Note: the PDK is modified. The flow below ran on IHP SG13G2 with a modified .lib file, in which the cells' delays, pin capacitances and power were randomly rescaled. The results are therefore not those of the original IHP SG13G2. The other PDK files (.lef, .gds, wire RC) are unchanged.

File: config.mk
export PLATFORM = ihp-sg13g2
export DESIGN_NAME = alu_pkt_ctrl
export DESIGN_NICKNAME = d
export VERILOG_FILES = /design/src/rtl/alu_pkt_ctrl.sv
export SDC_FILE = /design/constraint.sdc
export NUM_CORES = 1
export LEC_CHECK = 0
export BUFFER_PORTS_ARGS = -buffer_cell sg13g2_buf_2
export CAP_MARGIN = 20
export CORE_AREA = 18 18 170 173
export CTS_CLUSTER_DIAMETER = 150
export DETAILED_ROUTE_END_ITERATION = 6
export DIE_AREA = 0 0 188 191
export GPL_TIMING_DRIVEN = 0
export LIB_FILES = /design/modified/sg13g2_stdcell_typ_1p20V_25C.lib
export PLACE_DENSITY = 0.81
export SYNTH_ARGS = -nofsm -noshare
export SYNTH_HDL_FRONTEND = slang
export SYNTH_SLANG_ARGS = --single-unit
File: constraint.sdc
create_clock -name clk_i -period 2 [get_ports clk_i]
set_clock_uncertainty 0.2 [all_clocks]
set_input_delay 0.3 -clock clk_i [delete_from_list [all_inputs] [get_ports clk_i]]
set_output_delay 0.3 -clock clk_i [all_outputs]
set_load 0.01 [all_outputs]
File: src/rtl/alu_pkt_ctrl.sv
// rtl/alu_pkt_ctrl.sv - folds UART request packets through the shared ALU and returns a 32-bit result
// ALU_PKT_CTRL_ERR_RESP_EN: unknown opcodes answer FF FF FF FF instead of being dropped silently.
module alu_pkt_ctrl #(
  parameter logic [7:0] OPC_ADD = 8'h10,
  parameter logic [7:0] OPC_MUL = 8'h11,
  parameter logic [7:0] OPC_DIV = 8'h12
) (
  input  logic        clk_i,
  input  logic        rst_i,
  input  logic [7:0]  rx_data_i,
  input  logic        rx_valid_i,
  output logic        rx_ready_o,
  output logic [7:0]  tx_data_o,
  output logic        tx_valid_o,
  input  logic        tx_ready_i,
  output logic        alu_valid_o,
  input  logic        alu_ready_i,
  output logic [1:0]  alu_op_o,
  output logic [31:0] alu_a_o,
  output logic [31:0] alu_b_o,
  input  logic [31:0] alu_result_i,
  input  logic        alu_result_valid_i,
  output logic        busy_o
);

  typedef enum logic [3:0] {
    S_OPC, S_RSV, S_LENL, S_LENH, S_OPND, S_ISSUE, S_WAIT, S_RESP, S_DRAIN, S_SKIP
  } state_t;

  state_t      state, state_nxt;
  logic [1:0]  op;
  logic        err;
  logic [15:0] len;
  logic [15:0] cnt;
  logic [1:0]  byte_cnt;
  logic [23:0] shreg;
  logic [31:0] acc;
  logic [31:0] b;
  logic        rdy_q;
  logic        rx_fire;
  logic        tx_fire;
  logic [31:0] word;
  logic [15:0] len_in;

  assign rx_fire = rx_valid_i & rdy_q;
  assign tx_fire = tx_valid_o & tx_ready_i;
  assign word    = {rx_data_i, shreg};
  assign len_in  = {rx_data_i, len[7:0]};

  assign rx_ready_o = rdy_q;
  assign alu_op_o   = op;
  assign alu_a_o    = acc;
  assign alu_b_o    = b;

  always_ff @(posedge clk_i) begin
    if (rst_i) state <= S_OPC;
    else       state <= state_nxt;
  end

  always_comb begin
    state_nxt   = state;
    tx_valid_o  = 1'b0;
    tx_data_o   = 8'h00;
    alu_valid_o = 1'b0;
    busy_o      = (state != S_OPC);
    case (state)
      S_OPC:  if (rx_fire) state_nxt = S_RSV;
      S_RSV:  if (rx_fire) state_nxt = S_LENL;
      S_LENL: if (rx_fire) state_nxt = S_LENH;
      S_LENH: begin
        if (rx_fire) begin
          if (err)                 state_nxt = (len_in == 16'd0) ? S_SKIP : S_DRAIN;
          else if (len_in == 16'd0) state_nxt = S_RESP;
          else                      state_nxt = S_OPND;
        end
      end
      S_OPND: begin
        if (rx_fire && byte_cnt == 2'd3) begin
          if (cnt == 16'd0) state_nxt = (len == 16'd1) ? S_RESP : S_OPND;
          else              state_nxt = S_ISSUE;
        end
      end
      S_ISSUE: begin
        alu_valid_o = 1'b1;
        if (alu_ready_i) state_nxt = S_WAIT;
      end
      // cnt already counts the operand just folded, so equality means the packet is done
      S_WAIT: if (alu_result_valid_i) state_nxt = (cnt == len) ? S_RESP : S_OPND;
      S_RESP: begin
        tx_valid_o = 1'b1;
        case (byte_cnt)
          2'd0:    tx_data_o = acc[7:0];
          2'd1:    tx_data_o = acc[15:8];
          2'd2:    tx_data_o = acc[23:16];
          default: tx_data_o = acc[31:24];
        endcase
        if (tx_fire && byte_cnt == 2'd3) state_nxt = S_OPC;
      end
      S_DRAIN: if (rx_fire && byte_cnt == 2'd3 && cnt == len - 16'd1) state_nxt = S_SKIP;
`ifdef ALU_PKT_CTRL_ERR_RESP_EN
      S_SKIP: state_nxt = S_RESP;
`else
      S_SKIP: state_nxt = S_OPC;
`endif
      default: state_nxt = S_OPC;
    endcase
  end

  // rx_ready is registered from the next state so it stays low through reset
  always_ff @(posedge clk_i) begin
    if (rst_i) begin
      rdy_q    <= 1'b0;
      op       <= 2'd0;
      err      <= 1'b0;
      len      <= 16'd0;
      cnt      <= 16'd0;
      byte_cnt <= 2'd0;
      shreg    <= 24'd0;
      acc      <= 32'd0;
      b        <= 32'd0;
    end else begin
      rdy_q <= (state_nxt inside {S_OPC, S_RSV, S_LENL, S_LENH, S_OPND, S_DRAIN});
      case (state)
        S_OPC: begin
          byte_cnt <= 2'd0;
          cnt      <= 16'd0;
          if (rx_fire) begin
            err <= 1'b0;
            if (rx_data_i == OPC_ADD)      op <= 2'd0;
            else if (rx_data_i == OPC_MUL) op <= 2'd1;
            else if (rx_data_i == OPC_DIV) op <= 2'd2;
            else begin
              op  <= 2'd0;
              err <= 1'b1;
            end
          end
        end
        S_LENL: if (rx_fire) len[7:0] <= rx_data_i;
        S_LENH: begin
          if (rx_fire) begin
            len[15:8] <= rx_data_i;
            if (!err && len_in == 16'd0) acc <= 32'd0;
          end
        end
        S_OPND, S_DRAIN: begin
          if (rx_fire) begin
            byte_cnt <= byte_cnt + 2'd1;
            shreg    <= {rx_data_i, shreg[23:8]};
            if (byte_cnt == 2'd3) begin
              cnt <= cnt + 16'd1;
              if (state == S_OPND) begin
                if (cnt == 16'd0) acc <= word;
                else              b   <= word;
              end
            end
          end
        end
        S_WAIT: if (alu_result_valid_i) acc <= alu_result_i;
        S_RESP: if (tx_fire) byte_cnt <= byte_cnt + 2'd1;
`ifdef ALU_PKT_CTRL_ERR_RESP_EN
        S_SKIP: acc <= 32'hFFFF_FFFF;
`endif
        default: ;
      endcase
    end
  end

endmodule

File: ihp-sg13g2_excerpts/config.mk
# Some lines of ihp-sg13g2/config.mk
# The design's config.mk overrides what is set with ?=.
export DONT_USE_CELLS += \
sg13g2_lgcp_1 \
sg13g2_sighold \
sg13g2_slgcp_1 \
sg13g2_dfrbp_2
export MIN_ROUTING_LAYER    ?= Metal2
export MAX_ROUTING_LAYER    ?= Metal5
File: ihp-sg13g2_excerpts/tech.lef
# Some lines of ihp-sg13g2/lef/sg13g2_tech.lef
LAYER Metal1
  TYPE ROUTING ;
  DIRECTION HORIZONTAL ;
  PITCH 0.42 ;
  WIDTH 0.16 ;
END Metal1
LAYER Metal2
  TYPE ROUTING ;
  DIRECTION VERTICAL ;
  PITCH 0.48 ;
  WIDTH 0.20 ;
END Metal2
LAYER Metal3
  TYPE ROUTING ;
  DIRECTION HORIZONTAL ;
  PITCH 0.42 ;
  WIDTH 0.20 ;
END Metal3
LAYER Metal4
  TYPE ROUTING ;
  DIRECTION VERTICAL ;
  PITCH 0.48 ;
  WIDTH 0.20 ;
END Metal4
LAYER Metal5
  TYPE ROUTING ;
  DIRECTION HORIZONTAL ;
  PITCH 0.42 ;
  WIDTH 0.20 ;
END Metal5
# Some lines of ihp-sg13g2/lef/sg13g2_stdcell.lef
SITE CoreSite
  CLASS CORE ;
  SIZE 0.48 BY 3.78 ;
END CoreSite
File: ihp-sg13g2_excerpts/setRC.tcl
# Some lines of ihp-sg13g2/setRC.tcl
# kohm/um and pF/um, for estimates until the routed wires are extracted.
set_layer_rc -layer Metal2 -resistance 2.53519E-03 -capacitance 1.69121E-04
set_layer_rc -layer Metal3 -resistance 1.54329E-03 -capacitance 1.82832E-04
set_layer_rc -layer Metal4 -resistance 6.31424E-04 -capacitance 1.66454E-04
set_layer_rc -layer Metal5 -resistance 6.84051E-04 -capacitance 8.57431E-05
set_wire_rc -signal -resistance 2.07259E-03 -capacitance 1.73072E-04
set_wire_rc -clock -resistance 2.48603E-03 -capacitance 1.44812E-04
File: ihp-sg13g2_excerpts/modified/cells.lib
/* Modified .lib (not the original IHP SG13G2 values) */
/* Excerpt of the modified library that the flow read. Cells: for some kinds of gate, the type with
   the most instances after synthesis (run 1). It also covers part of the worst setup path after
   synthesis (run 1). Delay tables are given for some arcs of that path, cut to the rows and columns
   near its slews and loads. Of an arc's conditions, only those that set its delay on the path are
   kept. Further tables are examples, with their first few index points only. Other cells,
   attributes and tables are omitted. */
/* /design/modified/sg13g2_stdcell_typ_1p20V_25C.lib (modified) */
library (sg13g2_stdcell_typ_1p20V_25C) {
  delay_model : table_lookup;
  capacitive_load_unit (1,pf);
  leakage_power_unit : "1pW";
  time_unit : "1ns";
  voltage_unit : "1V";
  input_threshold_pct_fall : 50;
  input_threshold_pct_rise : 50;
  nom_voltage : 1.2;
  output_threshold_pct_fall : 50;
  output_threshold_pct_rise : 50;
  slew_lower_threshold_pct_fall : 20;
  slew_lower_threshold_pct_rise : 20;
  slew_upper_threshold_pct_fall : 80;
  slew_upper_threshold_pct_rise : 80;
  power_lut_template (POWER_7x7ds1) {
    variable_1 : input_transition_time;
    variable_2 : total_output_net_capacitance;
  }
  lu_table_template (TIMING_DELAY_7x7ds1) {
    variable_1 : input_net_transition;
    variable_2 : total_output_net_capacitance;
  }
  power_lut_template (passive_POWER_7x1ds1) {
    variable_1 : input_transition_time;
  }
  cell (sg13g2_a21oi_1) {
    area : 9.072;
    cell_leakage_power : 87.0025;
    pin (Y) {
      direction : "output";
      function : "!((A1*A2)+B1)";
      max_capacitance : 0.3;
      timing () {
        related_pin : "A1";
        timing_sense : negative_unate;
        timing_type : combinational;
        cell_rise (TIMING_DELAY_7x7ds1) {
          index_1 ("0.0186, 0.0966, 0.174");
          index_2 ("0.001, 0.0234");
          values ( \
            "0.0455029, 0.173342", \
            "0.0704684, 0.204827", \
            "0.0841345, 0.231298" \
          );
        }
      }
      internal_power () {
        related_pin : "B1";
        rise_power (POWER_7x7ds1) {
          index_1 ("0.0186, 0.0966, 0.174");
          index_2 ("0.001, 0.0234");
          values ( \
            "0.00163154, 0.00195706", \
            "0.00158829, 0.00177601", \
            "0.00170033, 0.00172032" \
          );
        }
      }
    }
    pin (A1) {
      direction : "input";
      capacitance : 0.00262211;
    }
    pin (A2) {
      direction : "input";
      capacitance : 0.00265306;
    }
    pin (B1) {
      direction : "input";
      capacitance : 0.00250411;
    }
  }
  cell (sg13g2_and2_1) {
    area : 9.072;
    cell_leakage_power : 90.8226;
    pin (X) {
      direction : "output";
      function : "(A*B)";
      max_capacitance : 0.3;
      timing () {
        related_pin : "B";
        timing_sense : positive_unate;
        timing_type : combinational;
        cell_rise (TIMING_DELAY_7x7ds1) {
          index_1 ("0.0186, 0.0966");
          index_2 ("0.001, 0.0234, 0.039");
          values ( \
            "0.10984, 0.216546, 0.28411", \
            "0.157762, 0.265692, 0.333343" \
          );
        }
      }
    }
    pin (A) {
      direction : "input";
      capacitance : 0.00251713;
    }
    pin (B) {
      direction : "input";
      capacitance : 0.00251076;
    }
  }
  cell (sg13g2_buf_1) {
    area : 7.2576;
    cell_leakage_power : 56.2617;
    pin (X) {
      direction : "output";
      function : "A";
      max_capacitance : 0.3;
    }
    pin (A) {
      direction : "input";
      capacitance : 0.00183335;
    }
  }
  cell (sg13g2_buf_4) {
    area : 14.5152;
    pin (X) {
      direction : "output";
      function : "A";
      max_capacitance : 1.2;
      timing () {
        related_pin : "A";
        timing_sense : positive_unate;
        timing_type : combinational;
        cell_rise (TIMING_DELAY_7x7ds1) {
          index_1 ("0.0186, 0.0966");
          index_2 ("0.001, 0.0936");
          values ( \
            "0.100625, 0.20799", \
            "0.159838, 0.268883" \
          );
        }
      }
    }
    pin (A) {
      direction : "input";
      capacitance : 0.00299874;
    }
  }
  cell (sg13g2_dfrbpq_1) {
    area : 48.9888;
    cell_leakage_power : 398.202;
    pin (Q) {
      direction : "output";
      function : "IQ";
      max_capacitance : 0.3;
      timing () {
        related_pin : "CLK";
        timing_sense : non_unate;
        timing_type : rising_edge;
        cell_fall (TIMING_DELAY_7x7ds1) {
          index_1 ("0.0186, 0.0966");
          index_2 ("0.001, 0.0234, 0.039");
          values ( \
            "0.169714, 0.23003, 0.268104", \
            "0.211083, 0.271538, 0.309763" \
          );
        }
      }
    }
    pin (CLK) {
      direction : "input";
      capacitance : 0.00246502;
      internal_power () {
        rise_power (passive_POWER_7x1ds1) {
          index_1 ("0.0186, 0.0966");
          values ( \
            "0.0102735, 0.00991427" \
          );
        }
      }
    }
    pin (D) {
      direction : "input";
      capacitance : 0.00126346;
    }
    pin (RESET_B) {
      direction : "input";
      capacitance : 0.00452713;
    }
    ff (IQ,IQN) {
      clear : "RESET_B'";
      clocked_on : "CLK";
      next_state : "D";
    }
  }
  cell (sg13g2_inv_1) {
    area : 5.4432;
    cell_leakage_power : 27.7214;
    pin (Y) {
      direction : "output";
      function : "!(A)";
      max_capacitance : 0.3;
      timing () {
        related_pin : "A";
        timing_sense : negative_unate;
        timing_type : combinational;
        cell_rise (TIMING_DELAY_7x7ds1) {
          index_1 ("0.0186, 0.0966");
          index_2 ("0.001, 0.0234, 0.039");
          values ( \
            "0.0246776, 0.101876, 0.153764", \
            "0.0478001, 0.152855, 0.20681" \
          );
        }
      }
    }
    pin (A) {
      direction : "input";
      capacitance : 0.0029248;
    }
  }
  cell (sg13g2_mux4_1) {
    area : 38.1024;
    cell_leakage_power : 371.98;
    pin (X) {
      direction : "output";
      function : "(A0*(!S0*!S1))+(A1*(S0*!S1))+(A2*(!S0*S1))+(A3*(S0*S1))";
      max_capacitance : 0.3;
      timing () {
        related_pin : "A0";
        timing_sense : positive_unate;
        timing_type : combinational;
        cell_rise (TIMING_DELAY_7x7ds1) {
          index_1 ("0.0186, 0.0966");
          index_2 ("0.001, 0.0234");
          values ( \
            "0.118244, 0.186771", \
            "0.146584, 0.215226" \
          );
        }
      }
    }
    pin (A0) {
      direction : "input";
      capacitance : 0.00217027;
    }
    pin (A1) {
      direction : "input";
      capacitance : 0.0021526;
    }
    pin (A2) {
      direction : "input";
      capacitance : 0.00216922;
    }
    pin (A3) {
      direction : "input";
      capacitance : 0.00221739;
    }
    pin (S0) {
      direction : "input";
      capacitance : 0.00643405;
    }
    pin (S1) {
      direction : "input";
      capacitance : 0.00391408;
    }
  }
  cell (sg13g2_nand2_1) {
    area : 7.2576;
    cell_leakage_power : 43.0602;
    pin (Y) {
      direction : "output";
      function : "!(A*B)";
      max_capacitance : 0.3;
      internal_power () {
        related_pin : "B";
        rise_power (POWER_7x7ds1) {
          index_1 ("0.0186, 0.0966");
          index_2 ("0.001, 0.0234, 0.039");
          values ( \
            "0.00132352, 0.00142363, 0.00140688", \
            "0.00122002, 0.00133127, 0.00133479" \
          );
        }
      }
    }
    pin (A) {
      direction : "input";
      capacitance : 0.00265506;
    }
    pin (B) {
      direction : "input";
      capacitance : 0.00273987;
    }
  }
  cell (sg13g2_nand4_1) {
    area : 10.8864;
    pin (Y) {
      direction : "output";
      function : "!(A*B*C*D)";
      max_capacitance : 0.3;
      timing () {
        related_pin : "C";
        timing_sense : negative_unate;
        timing_type : combinational;
        cell_fall (TIMING_DELAY_7x7ds1) {
          index_1 ("0.174, 0.3294");
          index_2 ("0.001, 0.0234, 0.039");
          values ( \
            "0.137495, 0.35075, 0.489203", \
            "0.167145, 0.40319, 0.546063" \
          );
        }
      }
    }
    pin (A) {
      direction : "input";
      capacitance : 0.00264135;
    }
    pin (B) {
      direction : "input";
      capacitance : 0.00276951;
    }
    pin (C) {
      direction : "input";
      capacitance : 0.00278674;
    }
    pin (D) {
      direction : "input";
      capacitance : 0.00275939;
    }
  }
  cell (sg13g2_nor2_1) {
    area : 7.2576;
    cell_leakage_power : 60.5342;
    pin (Y) {
      direction : "output";
      function : "!(A+B)";
      max_capacitance : 0.3;
    }
    pin (A) {
      direction : "input";
      capacitance : 0.00255417;
    }
    pin (B) {
      direction : "input";
      capacitance : 0.00245201;
    }
  }
  cell (sg13g2_nor4_2) {
    area : 21.7728;
    pin (Y) {
      direction : "output";
      function : "!(A+B+C+D)";
      max_capacitance : 0.6;
      timing () {
        related_pin : "D";
        timing_sense : negative_unate;
        timing_type : combinational;
        cell_rise (TIMING_DELAY_7x7ds1) {
          index_1 ("0.0186, 0.0966, 0.174");
          index_2 ("0.001, 0.0468");
          values ( \
            "0.0672472, 0.367107", \
            "0.0934602, 0.394773", \
            "0.112763, 0.424263" \
          );
        }
      }
    }
    pin (A) {
      direction : "input";
      capacitance : 0.00483746;
    }
    pin (B) {
      direction : "input";
      capacitance : 0.00480241;
    }
    pin (C) {
      direction : "input";
      capacitance : 0.00476453;
    }
    pin (D) {
      direction : "input";
      capacitance : 0.00464853;
    }
  }
  cell (sg13g2_o21ai_1) {
    area : 9.072;
    cell_leakage_power : 68.3856;
    pin (Y) {
      direction : "output";
      function : "!((A1+A2)*B1)";
      max_capacitance : 0.3;
      timing () {
        related_pin : "A1";
        timing_sense : negative_unate;
        timing_type : combinational;
        cell_fall (TIMING_DELAY_7x7ds1) {
          index_1 ("0.0186, 0.0966");
          index_2 ("0.001, 0.0234");
          values ( \
            "0.0764655, 0.233284", \
            "0.1208, 0.291316" \
          );
        }
      }
    }
    pin (A1) {
      direction : "input";
      capacitance : 0.00269724;
    }
    pin (A2) {
      direction : "input";
      capacitance : 0.00267248;
    }
    pin (B1) {
      direction : "input";
      capacitance : 0.0025677;
    }
  }
  cell (sg13g2_or2_1) {
    area : 9.072;
    cell_leakage_power : 52.8517;
    pin (X) {
      direction : "output";
      function : "(A+B)";
      max_capacitance : 0.3;
      timing () {
        related_pin : "A";
        timing_sense : positive_unate;
        timing_type : combinational;
        cell_rise (TIMING_DELAY_7x7ds1) {
          index_1 ("0.0186, 0.0966");
          index_2 ("0.001, 0.0234");
          values ( \
            "0.0946961, 0.205533", \
            "0.157131, 0.268847" \
          );
        }
      }
    }
    pin (A) {
      direction : "input";
      capacitance : 0.00180219;
    }
    pin (B) {
      direction : "input";
      capacitance : 0.0016769;
    }
  }
  cell (sg13g2_tiehi) {
    area : 7.2576;
    cell_leakage_power : 49.9368;
    pin (L_HI) {
      direction : "output";
      function : "1";
    }
  }
  cell (sg13g2_xor2_1) {
    area : 14.5152;
    cell_leakage_power : 112.738;
    pin (X) {
      direction : "output";
      function : "(A^B)";
      max_capacitance : 0.3;
      timing () {
        related_pin : "B";
        timing_sense : positive_unate;
        timing_type : combinational;
        when : "!A";
        cell_fall (TIMING_DELAY_7x7ds1) {
          index_1 ("0.0966, 0.174, 0.3294");
          index_2 ("0.001, 0.0234");
          values ( \
            "0.108813, 0.169298", \
            "0.12943, 0.191437", \
            "0.15866, 0.223694" \
          );
        }
      }
    }
    pin (A) {
      direction : "input";
      capacitance : 0.00430895;
    }
    pin (B) {
      direction : "input";
      capacitance : 0.00385171;
    }
  }
}
Results with the modified .lib:
Cells and area after synthesis (run 1), for the excerpt's cell types
{"cell_type": "nand2_1", "count": 161, "area_um2": 1168.5}
{"cell_type": "dfrbpq_1", "count": 130, "area_um2": 6368.5}
{"cell_type": "a21oi_1", "count": 86, "area_um2": 780.2}
{"cell_type": "nor2_1", "count": 71, "area_um2": 515.3}
{"cell_type": "buf_1", "count": 54, "area_um2": 391.9}
{"cell_type": "and2_1", "count": 19, "area_um2": 172.4}
{"cell_type": "xor2_1", "count": 18, "area_um2": 261.3}
{"cell_type": "buf_4", "count": 17, "area_um2": 246.8}
{"cell_type": "nand4_1", "count": 12, "area_um2": 130.6}
{"cell_type": "o21ai_1", "count": 11, "area_um2": 99.8}
{"cell_type": "inv_1", "count": 11, "area_um2": 59.9}
{"cell_type": "mux4_1", "count": 8, "area_um2": 304.8}
{"cell_type": "nor4_2", "count": 4, "area_um2": 87.1}
{"cell_type": "or2_1", "count": 3, "area_um2": 27.2}
{"cell_type": "tiehi", "count": 1, "area_um2": 7.3}
{"cell_type": "other types (22)", "count": 189, "area_um2": 2373.0}
{"cell_type": "all cells", "count": 795, "area_um2": 12994.5}

Cell delays on the worst setup path before layout (run 1)
No wires, ideal clock.
{"block": "synth_path_start", "path_kind": "register to register", "launch_clk_at_ns": 0.0000}
{"cell_type": "dfrbpq_1", "pins": "CLK to Q", "edge_in_out": "rise to fall", "input_transition_ns": 0.0000, "fanout": 1, "load_cap_pF": 0.0136, "cell_delay_ns": 0.1937, "out_arrival_ns": 0.1937}
{"cell_type": "buf_16", "pins": "A to X", "edge_in_out": "fall to fall", "input_transition_ns": 0.0556, "fanout": 8, "load_cap_pF": 0.0205, "cell_delay_ns": 0.1196, "out_arrival_ns": 0.3133}
{"cell_type": "nor2_2", "pins": "A to Y", "edge_in_out": "fall to rise", "input_transition_ns": 0.0300, "fanout": 5, "load_cap_pF": 0.0133, "cell_delay_ns": 0.0866, "out_arrival_ns": 0.3998}
{"cell_type": "and2_1", "pins": "B to X", "edge_in_out": "rise to rise", "input_transition_ns": 0.0797, "fanout": 1, "load_cap_pF": 0.0031, "cell_delay_ns": 0.1576, "out_arrival_ns": 0.5575}
{"cell_type": "buf_4", "pins": "A to X", "edge_in_out": "rise to rise", "input_transition_ns": 0.0438, "fanout": 5, "load_cap_pF": 0.0128, "cell_delay_ns": 0.1335, "out_arrival_ns": 0.6910}
{"cell_type": "o21ai_1", "pins": "A1 to Y", "edge_in_out": "rise to fall", "input_transition_ns": 0.0445, "fanout": 1, "load_cap_pF": 0.0029, "cell_delay_ns": 0.1046, "out_arrival_ns": 0.7956}
{"cell_type": "buf_4", "pins": "A to X", "edge_in_out": "fall to fall", "input_transition_ns": 0.0659, "fanout": 5, "load_cap_pF": 0.0157, "cell_delay_ns": 0.1354, "out_arrival_ns": 0.9310}
{"cell_type": "nor4_2", "pins": "D to Y", "edge_in_out": "fall to rise", "input_transition_ns": 0.0406, "fanout": 8, "load_cap_pF": 0.0235, "cell_delay_ns": 0.2224, "out_arrival_ns": 1.1534}
{"cell_type": "nand4_1", "pins": "C to Y", "edge_in_out": "rise to fall", "input_transition_ns": 0.2762, "fanout": 1, "load_cap_pF": 0.0038, "cell_delay_ns": 0.1854, "out_arrival_ns": 1.3389}
{"cell_type": "xor2_1", "pins": "B to X", "edge_in_out": "fall to fall", "input_transition_ns": 0.1155, "fanout": 1, "load_cap_pF": 0.0046, "cell_delay_ns": 0.1236, "out_arrival_ns": 1.4625}
{"cell_type": "nor2_2", "pins": "B to Y", "edge_in_out": "fall to rise", "input_transition_ns": 0.0619, "fanout": 1, "load_cap_pF": 0.0012, "cell_delay_ns": 0.0468, "out_arrival_ns": 1.5092}
{"block": "synth_path_end", "t_arrival_ns": 1.5092, "required_time_ns": 1.6675, "path_slack_ns": 0.1582}

Results with the modified .lib:
==> results of run 1 <==
-- routing by layer --
layer   wire [um]  track usage  up-vias
Metal1          -            -     3609
Metal5        454            0        -
Metal2      21470       0.3967     4176
Metal4       9023      0.03406       48
Metal3      17340       0.2009     1051
-- cells in the final DEF, fill, tap and decap left out, types with 13 or more instances in the layout --
master,instances
a21oi_1,57
a21oi_2,29
a221oi_1,38
and2_1,17
buf_1,108
buf_16,35
buf_2,139
buf_8,62
dfrbpq_1,123
dlygate4sd3_1,45
inv_1,13
nand2_1,129
nand2_2,32
nor2_1,46
nor2_2,28
nor2b_1,16
nor3_1,20
nor3_2,24
tiehi,130
xnor2_1,13
xor2_1,18
-- worst max-delay path by stage --
stage	cells after the start	start	slack, ns	endpoint
global route	12	cnt[0]	-0.29	alu_a_o[7]
floorplan	10	state[0]	0.16	cnt[10]
finish	10	rx_ready_o	-0.26	alu_a_o[7]
global placement	8	rx_valid_i	-0.22	alu_b_o[3]
CTS	8	state[2]	-0.13	tx_data_o[5]
detailed placement	12	rx_data_i[0]	-0.54	alu_a_o[31]
-- sequential cells by signal, summed over array words and instances, names as in the netlist --
signal	cells
alu_a_o	32
alu_b_o	32
alu_op_o	2
byte_cnt	2
cnt	16
err	1
len	16
rx_ready_o	1
shreg	24
state	4
-- stage by stage --
step,instances,total power [mW],hold WS [ns],utilization
global placement,1038,3.591,0.1057,0.6525
floorplan,924,3.510,0.1033,-
finish,1240,6.733,0.01173,0.8523
detailed placement,1086,3.605,0.1101,0.6677
CTS,1220,6.551,0.01122,0.8070
global route,1240,6.858,-0.01832,0.8523
-- logic make-up after synthesis --
family          synth area share
flops                     0.4901
simple gates              0.2541
buf+inv                  0.07554
mux                      0.02779
xor+xnor                 0.03463
compound gates            0.1173
other cells            0.0005585
-- worst max-delay path, cell delays in order (launching register included) --
cell and delay [ns]:
dfrbpq_1 0.27, nand4_1 0.30, buf_1 0.23, nor2_2 0.09, a221oi_1 0.13, nand2b_1 0.16, buf_8 0.17, buf_16 0.12
buf_16 0.11, a221oi_1 0.23, nor3_1 0.10
-- layout make-up --
type                    instances  area [um2]  area share
plain buffers                  72        1081     0.05532
tie cells                     130       943.5     0.04827
clock inverters                 2       10.89   0.0005569
multi-input cells             570        6205      0.3175
inverters                      11       59.88    0.003063
flip-flops and latches        130        6381      0.3265
clock buffers                  49        1504     0.07695
repair buffers                276        3360      0.1719
-- timing repair --
action                                  in CTS  in global routing
setup buffers                               46                 28
resized for setup                          106                149
pin swaps                                   23                 56
hold buffers                                45                  0
hold endpoints to repair                    60                  0
endpoints found under the setup margin     117                126
-- power groups by stage --
stage               Sequential, mW  Clock, mW  Combinational (mW)
finish                        3.30       3.01               0.421
global route                  3.30       3.11               0.443
CTS                           3.30       2.91               0.342
detailed placement            3.33          0               0.272
global placement              3.33          0               0.258
floorplan                     3.33          0               0.178
==> impl_results.md, run 1 <==
* Status: finished, violations left
* Failing checks: max-fanout violations, negative setup slack
* Worst R2R End: alu_a_o[7]
* DR vias at 8884
* IO Port Bufs at 114
* Avg Vias per Cell at 7.165
* Comb power frac at 0.063
* F_max at 0.4424 GHz
* Drc violations at 0
* Yosys reg bits at 130
* CTS Buf Count at 49
* Post-place instance area at 15310 um2
* Critical path data required time at 2.17 ns
* Tmin final at 2.261 ns
* H-tree levels at 5
* Top post-synthesis cells by count: 161 x nand2_1, 130 x dfrbpq_1, 86 x a21oi_1
* Worst EP arrival at 2.43 ns
* Final period util at 1.130
* Worst hold path class: primary input to flop
* Clock latency on the worst-skew pair at 0.53 ns
* Part of the Yosys area used for sequential elements at 0.4901
* Setup ws final at -0.2606 ns
* Largest cells by area after synthesis: dfrbpq_1 49%, nand2_1 9.0%, a21oi_1 6.0%
* Switching power at 1.233 mW
* Mapped cell area at 12990 um2
* Sw Share at 0.1831
* Clock sink count at 130
* Grt ovf at 0
* Gate Count Post-Synth at 795
* Worst slack, placed at -0.5431 ns
* Gr usage total at 0.1505
* Count of final hold-check violations at 0
* CTS tree: done
* Crit Reg-Reg Startpoint: rx_ready_o
* Layout cell share with drive strength beyond 1 at 0.3097
* Setup CP Type: flop to flop
* Max VDD drop at 4.925 mV
* Hold Crit Depth at 3
* CP Capture Type: flop
* Clk buf depth at 3
* Top_reg_cell synth: dfrbpq_1
* Slew @ Worst Pin at 0.9164 ns
* Yosys warnings at 1
* Count leader, synth: nand2_1
* Pins over their fanout limit at 1
* Die width at 188 um
* Slew HR at 0.6345
* Min-delay src: rx_data_i[5]
* Fill count at 647
* Hpwl dp at 24.66 mm
* Reg2Reg Depth at 10
* Pin count of the biggest net entering global routing at 17
* First-pass GRT wire length at 60.42 mm
* Unrepaired setup endpoints after global routing: yes
* Hold Path Sink: alu_a_o[29]
* Top-area cell type share of the netlist area at 0.4901
* Wirelength, routed at 48.29 mm
* Core Area at 22930 um2
* Root Driver: buf_8
* Initial antenna violation count at 0
* P&R area growth vs syn at 50.42%
* Final net count at 1286
* Iteration-0 DRC Markers at 1147
* GP Congestion at 0.5212
* Setup tns final at -13.26 ns
* Critical path peak fanout at 8
* Clock network power share at 0.447
* DRT antenna net count at 0
* Flop pwr share at 0.490
* DR WL/cell at 38.95 um
* Vias in the first global route at 7942
* Setup crit start kind: flop
* # Max-Cap Violations at 0
* Die height at 191 um
* Worst R2R Setup Slack at -0.26 ns
* TAP cells at 0
* Synthesized area per cell at 16.35 um2
* DR pass1 iterations at 5
* Row cnt at 40
* Internal power at 5.500 mW
* Leakage at 300.8 nW
* Clk slew on worst S/H paths at 0.04 ns
* Netlist cell types at 37
* ANT cells at 0
* Slew Limit Fails at 0
* Die area at 35910 um2
* Final setup fails at 105
* Synth area leader: dfrbpq_1
* Pwr dens at 344.5 nW/um2
* Starting Density at 0.5666
* I/O pin total at 124
* Final Cell Area at 19550 um2
Note: power is estimated with default switching activity, not from simulation.
==> inputs of run 2 (changes only) <==
- CORE_AREA: 18 18 170 173 -> 18 18 169 172
- CTS_BUF_LIST: unset -> sg13g2_buf_8
- DIE_AREA: 0 0 188 191 -> 0 0 187 190
- PLACE_DENSITY: 0.81 -> 0.82
Results with the modified .lib:
==> run 2 against run 1 <==
Effect of this change: the flow still finishes with violations (max-fanout violations, negative setup slack); worst hold slack worse by 0.0050 ns; global-route usage is 2.0 points lower; count of clock-buffer cells in the layout did not move; die area fell by 1.1%; final cell count shrank 1.4%; utilization fell by 4.4 points; register-to-register slack improved by 0.17 ns.
==> impl_results.md, run 2 (synthesis gave the netlist of run 1 again) <==
* Comb power frac at 0.054 (-0.009)
* Setup crit start kind: primary input
* Clock latency on the worst-skew pair at 0.44 ns (-0.09 ns)
* DR vias at 7667 (-14%)
* Area of the multi-input gates at 5991 um2 (-3.5%)
* Clk buf depth at 3 (unchanged)
* Unrepaired setup endpoints after global routing: yes
* F_max at 0.4535 GHz (+2.5%)
* DR pass1 iterations at 5 (unchanged)
* Starting Density at 0.5702 (+0.003609)
* TAP cells at 0 (unchanged)
* Register area at 6381 um2 (unchanged)
* Setup ws final at -0.2049 ns (+0.05570 ns)
* CTS Buf Count at 49 (unchanged)
* # Max-Cap Violations at 0 (unchanged)
* Worst slack, placed at -0.5697 ns (-0.02667 ns)
* CTS tree: done
* Placed cells at 1086 (unchanged)
* Most common cell after layout, fill and taps aside: nand2_1
* Metal2 wire length at 18.56 mm (-14%)
* Fill count at 752 (+16%)
* Final Cell Area at 18420 um2 (-5.8%)
* Clock network power share at 0.395 (-0.052)
* Max VDD drop at 5.217 mV (+5.9%)
* P&R area growth vs syn at 41.72%
* Reg2Reg Depth at 8 (-2)
* Slew HR at 0.6688 (+0.03428)
* Pwr dens at 325.7 nW/um2 (-5.5%)
* Most frequent cells in the layout: 136 x nand2_1, 134 x buf_2, 130 x tiehi, 123 x dfrbpq_1, 110 x buf_1
* Count of final hold-check violations at 0 (unchanged)
* Metal3 WL post-DR at 14.24 mm (-18%)
* Tmin final at 2.205 ns (-0.05570 ns)
* DRT antenna net count at 0 (unchanged)
* Leakage at 327.9 nW (+9.0%)
* Initial antenna violation count at 0 (unchanged)
* Die width at 187 um (-0.53%)
* H-tree levels at 5 (unchanged)
* Clock sink count at 130 (unchanged)
* First-pass GRT wire length at 52.14 mm (-14%)
* Row cnt at 40 (unchanged)
* Status: finished, violations left
* Metal4 wire length at 3.320 mm (-63%)
* Switching power at 1.039 mW (-16%)
* Worst hold slack at 0.006763 ns (-0.004971 ns)
* Vias in the first global route at 7205 (-9.3%)
* Worst EP arrival at 2.29 ns (-0.14 ns)
* Die area at 35530 um2 (-1.1%)
* DR WL/cell at 29.65 um (-24%)
* GP Congestion at 0.5264 (+1.0%)
* Pins over their fanout limit at 1 (unchanged)
* Post-place instance area at 15310 um2 (unchanged)
* Critical path data required time at 2.08 ns (-0.09 ns)
* IO Port Bufs at 114 (unchanged)
* I/O pin total at 124 (unchanged)
* Finished Layout Cells at 1223 (-1.4%)
* Final net count at 1269 (-1.3%)
* Drc violations at 0 (unchanged)
* Final period util at 1.102 (-0.02785)
* Critical path peak fanout at 8 (unchanged)
* Internal power at 4.959 mW (-9.8%)
* Gr usage total at 0.1302 (-0.02032)
* Layout cell share with drive strength beyond 1 at 0.2690 (-0.04067)
* Hpwl dp at 24.29 mm (-1.5%)
* Wirelength, routed at 36.26 mm (-25%)
* Worst hold path class: primary input to flop
* Sw Share at 0.1732 (-0.009890)
* ANT cells at 0 (unchanged)
* Failing checks: max-fanout violations, negative setup slack
* Die height at 190 um (-0.52%)
* Final setup fails at 36 (-66%)
* Root Driver: buf_8
* Grt ovf at 0 (unchanged)
* CP Capture Type: flop
* Setup CP Type: primary input to flop
* Core Area at 22790 um2 (-0.63%)
* Flop pwr share at 0.551 (+0.061)
* Clk slew on worst S/H paths at 0.04 ns (about the same)
* Avg Vias per Cell at 6.269 (-12%)
* Util after Layout at 0.8081 (-0.04417)
* Slew @ Worst Pin at 0.8304 ns (-0.08595 ns)
* Iteration-0 DRC Markers at 719 (-37%)
* Hold Crit Depth at 3 (unchanged)
* Slew Limit Fails at 0 (unchanged)
* Pin count of the biggest net entering global routing at 17 (unchanged)
run 2: cell count changes in the layout (fill, tap and decap cells not counted), sizes merged:
cell / delta
dlygate4sd3: -9
buf: -8
run 2: routing by layer:
layer   global-route usage  up-vias  share of wire
Metal3              0.1862      520           0.39
Metal1                   -     3588              -
Metal5            0.001306        -         0.0040
Metal4             0.01230       17          0.092
Metal2              0.3364     3542           0.51
run 2: final cells by class:
type,count,area share
flip-flops and latches,130,0.3465
multi-input cells,570,0.3253
repair buffers,262,0.1615
clock buffers,49,0.06276
tie cells,130,0.05123
plain buffers,69,0.04887
inverters,11,0.003251
clock inverters,2,0.0005911
run 2: worst paths after layout:
check / startpoint / endpoint / slack, ns
max: rx_data_i[5] / alu_a_o[9] / -0.20
min reg2reg: alu_b_o[7] / alu_b_o[7] / 0.12
min: rx_data_i[6] / alu_b_o[30] / 0.007
max reg2reg: state[1] / alu_a_o[9] / -0.09
run 2: worst max-delay path: stages:
cell and delay [ns]:
buf_1 0.21, nor4_1 0.33, nand2b_1 0.27, nor4_2 0.25
a221oi_1 0.10, nand2b_1 0.14, buf_8 0.15, buf_4 0.12
buf_8 0.12, a221oi_1 0.17, nor3_1 0.11
run 2: metrics by stage:
stage,total power [mW],setup TNS [ns]
CTS,5.947,-0.4442
finish,5.998,-3.078
floorplan,3.510,0
detailed placement,3.606,-41.95
global route,6.140,-7.182
global placement,3.591,-12.84
run 2: power by group through the flow:
stage / sequential (mW) / combinational [mW] / clock [mW]
detailed placement: 3.33 / 0.273 / 0
global placement: 3.33 / 0.258 / 0
CTS: 3.30 / 0.299 / 2.34
global route: 3.31 / 0.352 / 2.48
finish: 3.31 / 0.325 / 2.37
floorplan: 3.33 / 0.178 / 0
run 2: repair_timing:
item | 4_1_cts | 5_1_grt
endpoints found under the hold margin | 33 | 0
setup buffers | 43 | 30
setup endpoints to repair | 110 | 118
pin swaps | 21 | 31
hold buffers | 36 | 0
gates resized for setup | 74 | 114
==> inputs of run 3 (changes only) <==
- GPL_TIMING_DRIVEN: 0 -> unset
- TNS_END_PERCENT: unset -> 5
Results with the modified .lib:
==> run 3 against run 2 <==
Effect of this change: the flow finishes with violations (max-fanout violations); setup slack better by 0.23 ns; utilization is 6.3 points lower; critical path depth is 1 lower; power is 1.2% lower; count of clock-buffer cells in the layout stayed put; via count is 5.5% lower; non-clock buffer count is 45 lower; critical path type is now flop to flop; critical endpoint is now alu_a_o[4].
==> impl_results.md, run 3 (synthesis gave the netlist of run 1 again) <==
* Clk slew on worst S/H paths at 0.04 ns (about the same)
* Critical path startpoint: cnt[5]
* Gr usage total at 0.1252 (-0.005017)
* Setup tns final at 0 ns (+3.078 ns)
* Slowest stage delay, CP at 0.24 ns (-0.09 ns)
* Worst hold path class: primary input to flop
* Starting Density at 0.5702 (unchanged)
* Die width at 187 um (unchanged)
* IO Port Bufs at 123 (+7.9%)
* Tot Pwr at 5.927 mW (-1.2%)
* Final period util at 0.9882 (-0.1143)
* ANT cells at 0 (unchanged)
* Pwr dens at 349.0 nW/um2 (+7.1%)
* F_max at 0.5060 GHz (+12%)
* Leakage at 362.8 nW (+11%)
* Max VDD drop at 4.706 mV (-9.8%)
* Final setup fails at 0 (-100%)
* CTS Buf Count at 49 (unchanged)
* Pin count of the biggest net entering global routing at 17 (unchanged)
* Setup CP Type: flop to flop
* Critical path data required time at 2.06 ns (-0.02 ns)
* Slew @ Worst Pin at 0.3375 ns (-0.4930 ns)
* Pins over their fanout limit at 1 (unchanged)
* Unrepaired setup endpoints after global routing: yes
* Clock sink count at 130 (unchanged)
* Hpwl dp at 23.42 mm (-3.6%)
* Avg Vias per Cell at 6.154 (-1.8%)
* Tmin final at 1.976 ns (-0.2285 ns)
* Layout cell share with drive strength beyond 1 at 0.2046 (-0.06443)
* Die height at 190 um (unchanged)
* Metal2 wire length at 17.07 mm (-8.0%)
* Initial antenna violation count at 0 (unchanged)
* I/O pin total at 124 (unchanged)
* Metal3 WL post-DR at 13.04 mm (-8.4%)
* Critical path peak fanout at 6 (-2)
* Root Driver: buf_8
* Wirelength, routed at 33.65 mm (-7.2%)
* CP top delay family: simple AND/OR/NAND/NOR gates
* Most frequent cells in the layout: 160 x nand2_1, 148 x buf_2, 130 x tiehi, 124 x dfrbpq_1, 99 x buf_1
* Drc violations at 0 (unchanged)
* DR pass1 iterations at 5 (unchanged)
* Worst Path Buf+Inv at 3 (-1)
* Die area at 35530 um2 (unchanged)
* Most common cell after layout, fill and taps aside: nand2_1
* Critical Path Slowest Stage Cell: dfrbpq_1
* Count of final hold-check violations at 0 (unchanged)
* Clock latency on the worst-skew pair at 0.44 ns (about the same)
* Row cnt at 40 (unchanged)
* Clk buf depth at 3 (unchanged)
* Setup crit start kind: flop
* Final net count at 1224 (-3.5%)
* GP Congestion at 0.5223 (-0.78%)
* Crit Reg-Reg Startpoint: cnt[5]
* Core Area at 22790 um2 (unchanged)
* Slew Limit Fails at 0 (unchanged)
* Metal4 wire length at 3.512 mm (+5.8%)
* DRT antenna net count at 0 (unchanged)
* TAP cells at 0 (unchanged)
* Failing checks: max-fanout violations
* Critical path, cell by cell: nor4_1 -> nand4_1 -> buf_2 -> nor2_1 -> a221oi_1 -> nor2b_2 -> buf_8 -> buf_2 -> nor2_1 -> nor3_1
* Util after Layout at 0.7453 (-0.06282)
* # Max-Cap Violations at 0 (unchanged)
* H-tree levels at 5 (unchanged)
* Worst EP arrival at 2.04 ns (-0.25 ns)
* CP Capture Type: flop
* CTS tree: done
* Status: finished, violations left
* Placed cells at 1088 (+0.18%)
* P&R area growth vs syn at 30.70%
* Finished Layout Cells at 1178 (-3.7%)
* Vias in the first global route at 7125 (-1.1%)
* Grt ovf at 0 (unchanged)
* Slew HR at 0.8654 (+0.1966)
* DR WL/cell at 28.56 um (-3.7%)
* First-pass GRT wire length at 50.10 mm (-3.9%)
* Min-delay src: alu_result_i[9]
* Iteration-0 DRC Markers at 563 (-22%)
* DR vias at 7249 (-5.5%)
## run 3: cell count changes in the layout (fill, tap and decap cells not counted), moves of 6 or more
cell / previous run / this run
buf_2: 134 / 148
nand2_2: 25 / 1
a21oi_2: 22 / 0
buf_4: 14 / 2
a21oi_1: 64 / 86
buf_1: 110 / 99
nor3_1: 29 / 35
buf_16: 9 / 0
buf_8: 77 / 55
nor3_2: 15 / 9
nand2_1: 136 / 160
## run 3: power breakdown
| part | switching [mW] | internal [mW] |
|---|---|---|
| sequential | 0.0123 | 3.29 |
| combinational | 0.177 | 0.119 |
| clock | 0.792 | 1.54 |
## run 3: worst register-to-register path: stages (launching register included)
cell,delay (ns)
dfrbpq_1,0.24
nor4_1,0.13
nand4_1,0.17
buf_2,0.18
nor2_1,0.07
a221oi_1,0.13
nor2b_2,0.14
buf_8,0.16
buf_2,0.16
nor2_1,0.07
nor3_1,0.16
## run 3: worst paths after layout
kind / end / slack [ns] / cells after the start
setup reg to reg: alu_a_o[4] / 0.02 / 10
setup / recovery: alu_a_o[4] / 0.02 / 10
hold reg to reg: alu_b_o[26] / 0.12 / 2
hold / removal: alu_a_o[9] / 0.02 / 3
## run 3: cell type report
class,instances,area [um2]
Clock buffer,49,1156
Multi-Input combinational cell,570,5697
Inverter,11,59.88
Timing Repair Buffer,286,2738
Sequential cell,130,6379
Fill cell,987,5804
Clock inverter,2,10.89
Tie cell,130,943.5
## run 3: stage by stage
stage / cell area [um2] / setup slack, ns / hold WS, ns
2_1_floorplan: 13930 / 0.1582 / 0.1033
3_5_place_dp: 15050 / -0.1293 / 0.1127
3_3_place_gp: 15050 / -0.05109 / 0.1049
5_1_grt: 16980 / -0.08416 / -0.001788
4_1_cts: 16780 / 0.002362 / 0.0009399
6_report: 16980 / 0.02366 / 0.01964
## run 3: repair_timing
item,in CTS,in global routing
endpoints found under the hold margin,31,0
endpoints found under the setup margin,12,101
hold buffers,31,0
pin swaps,2,3
gates resized for setup,9,34
setup buffers,2,6
## run 3: metal layers
metal / GRT usage / share of wire / up-vias
Metal2: 0.3170 / 0.51 / 3336
Metal4: 0.02264 / 0.10 / 8
Metal5: 0 / 0.00065 / -
Metal3: 0.1768 / 0.39 / 426
Metal1: - / - / 3479
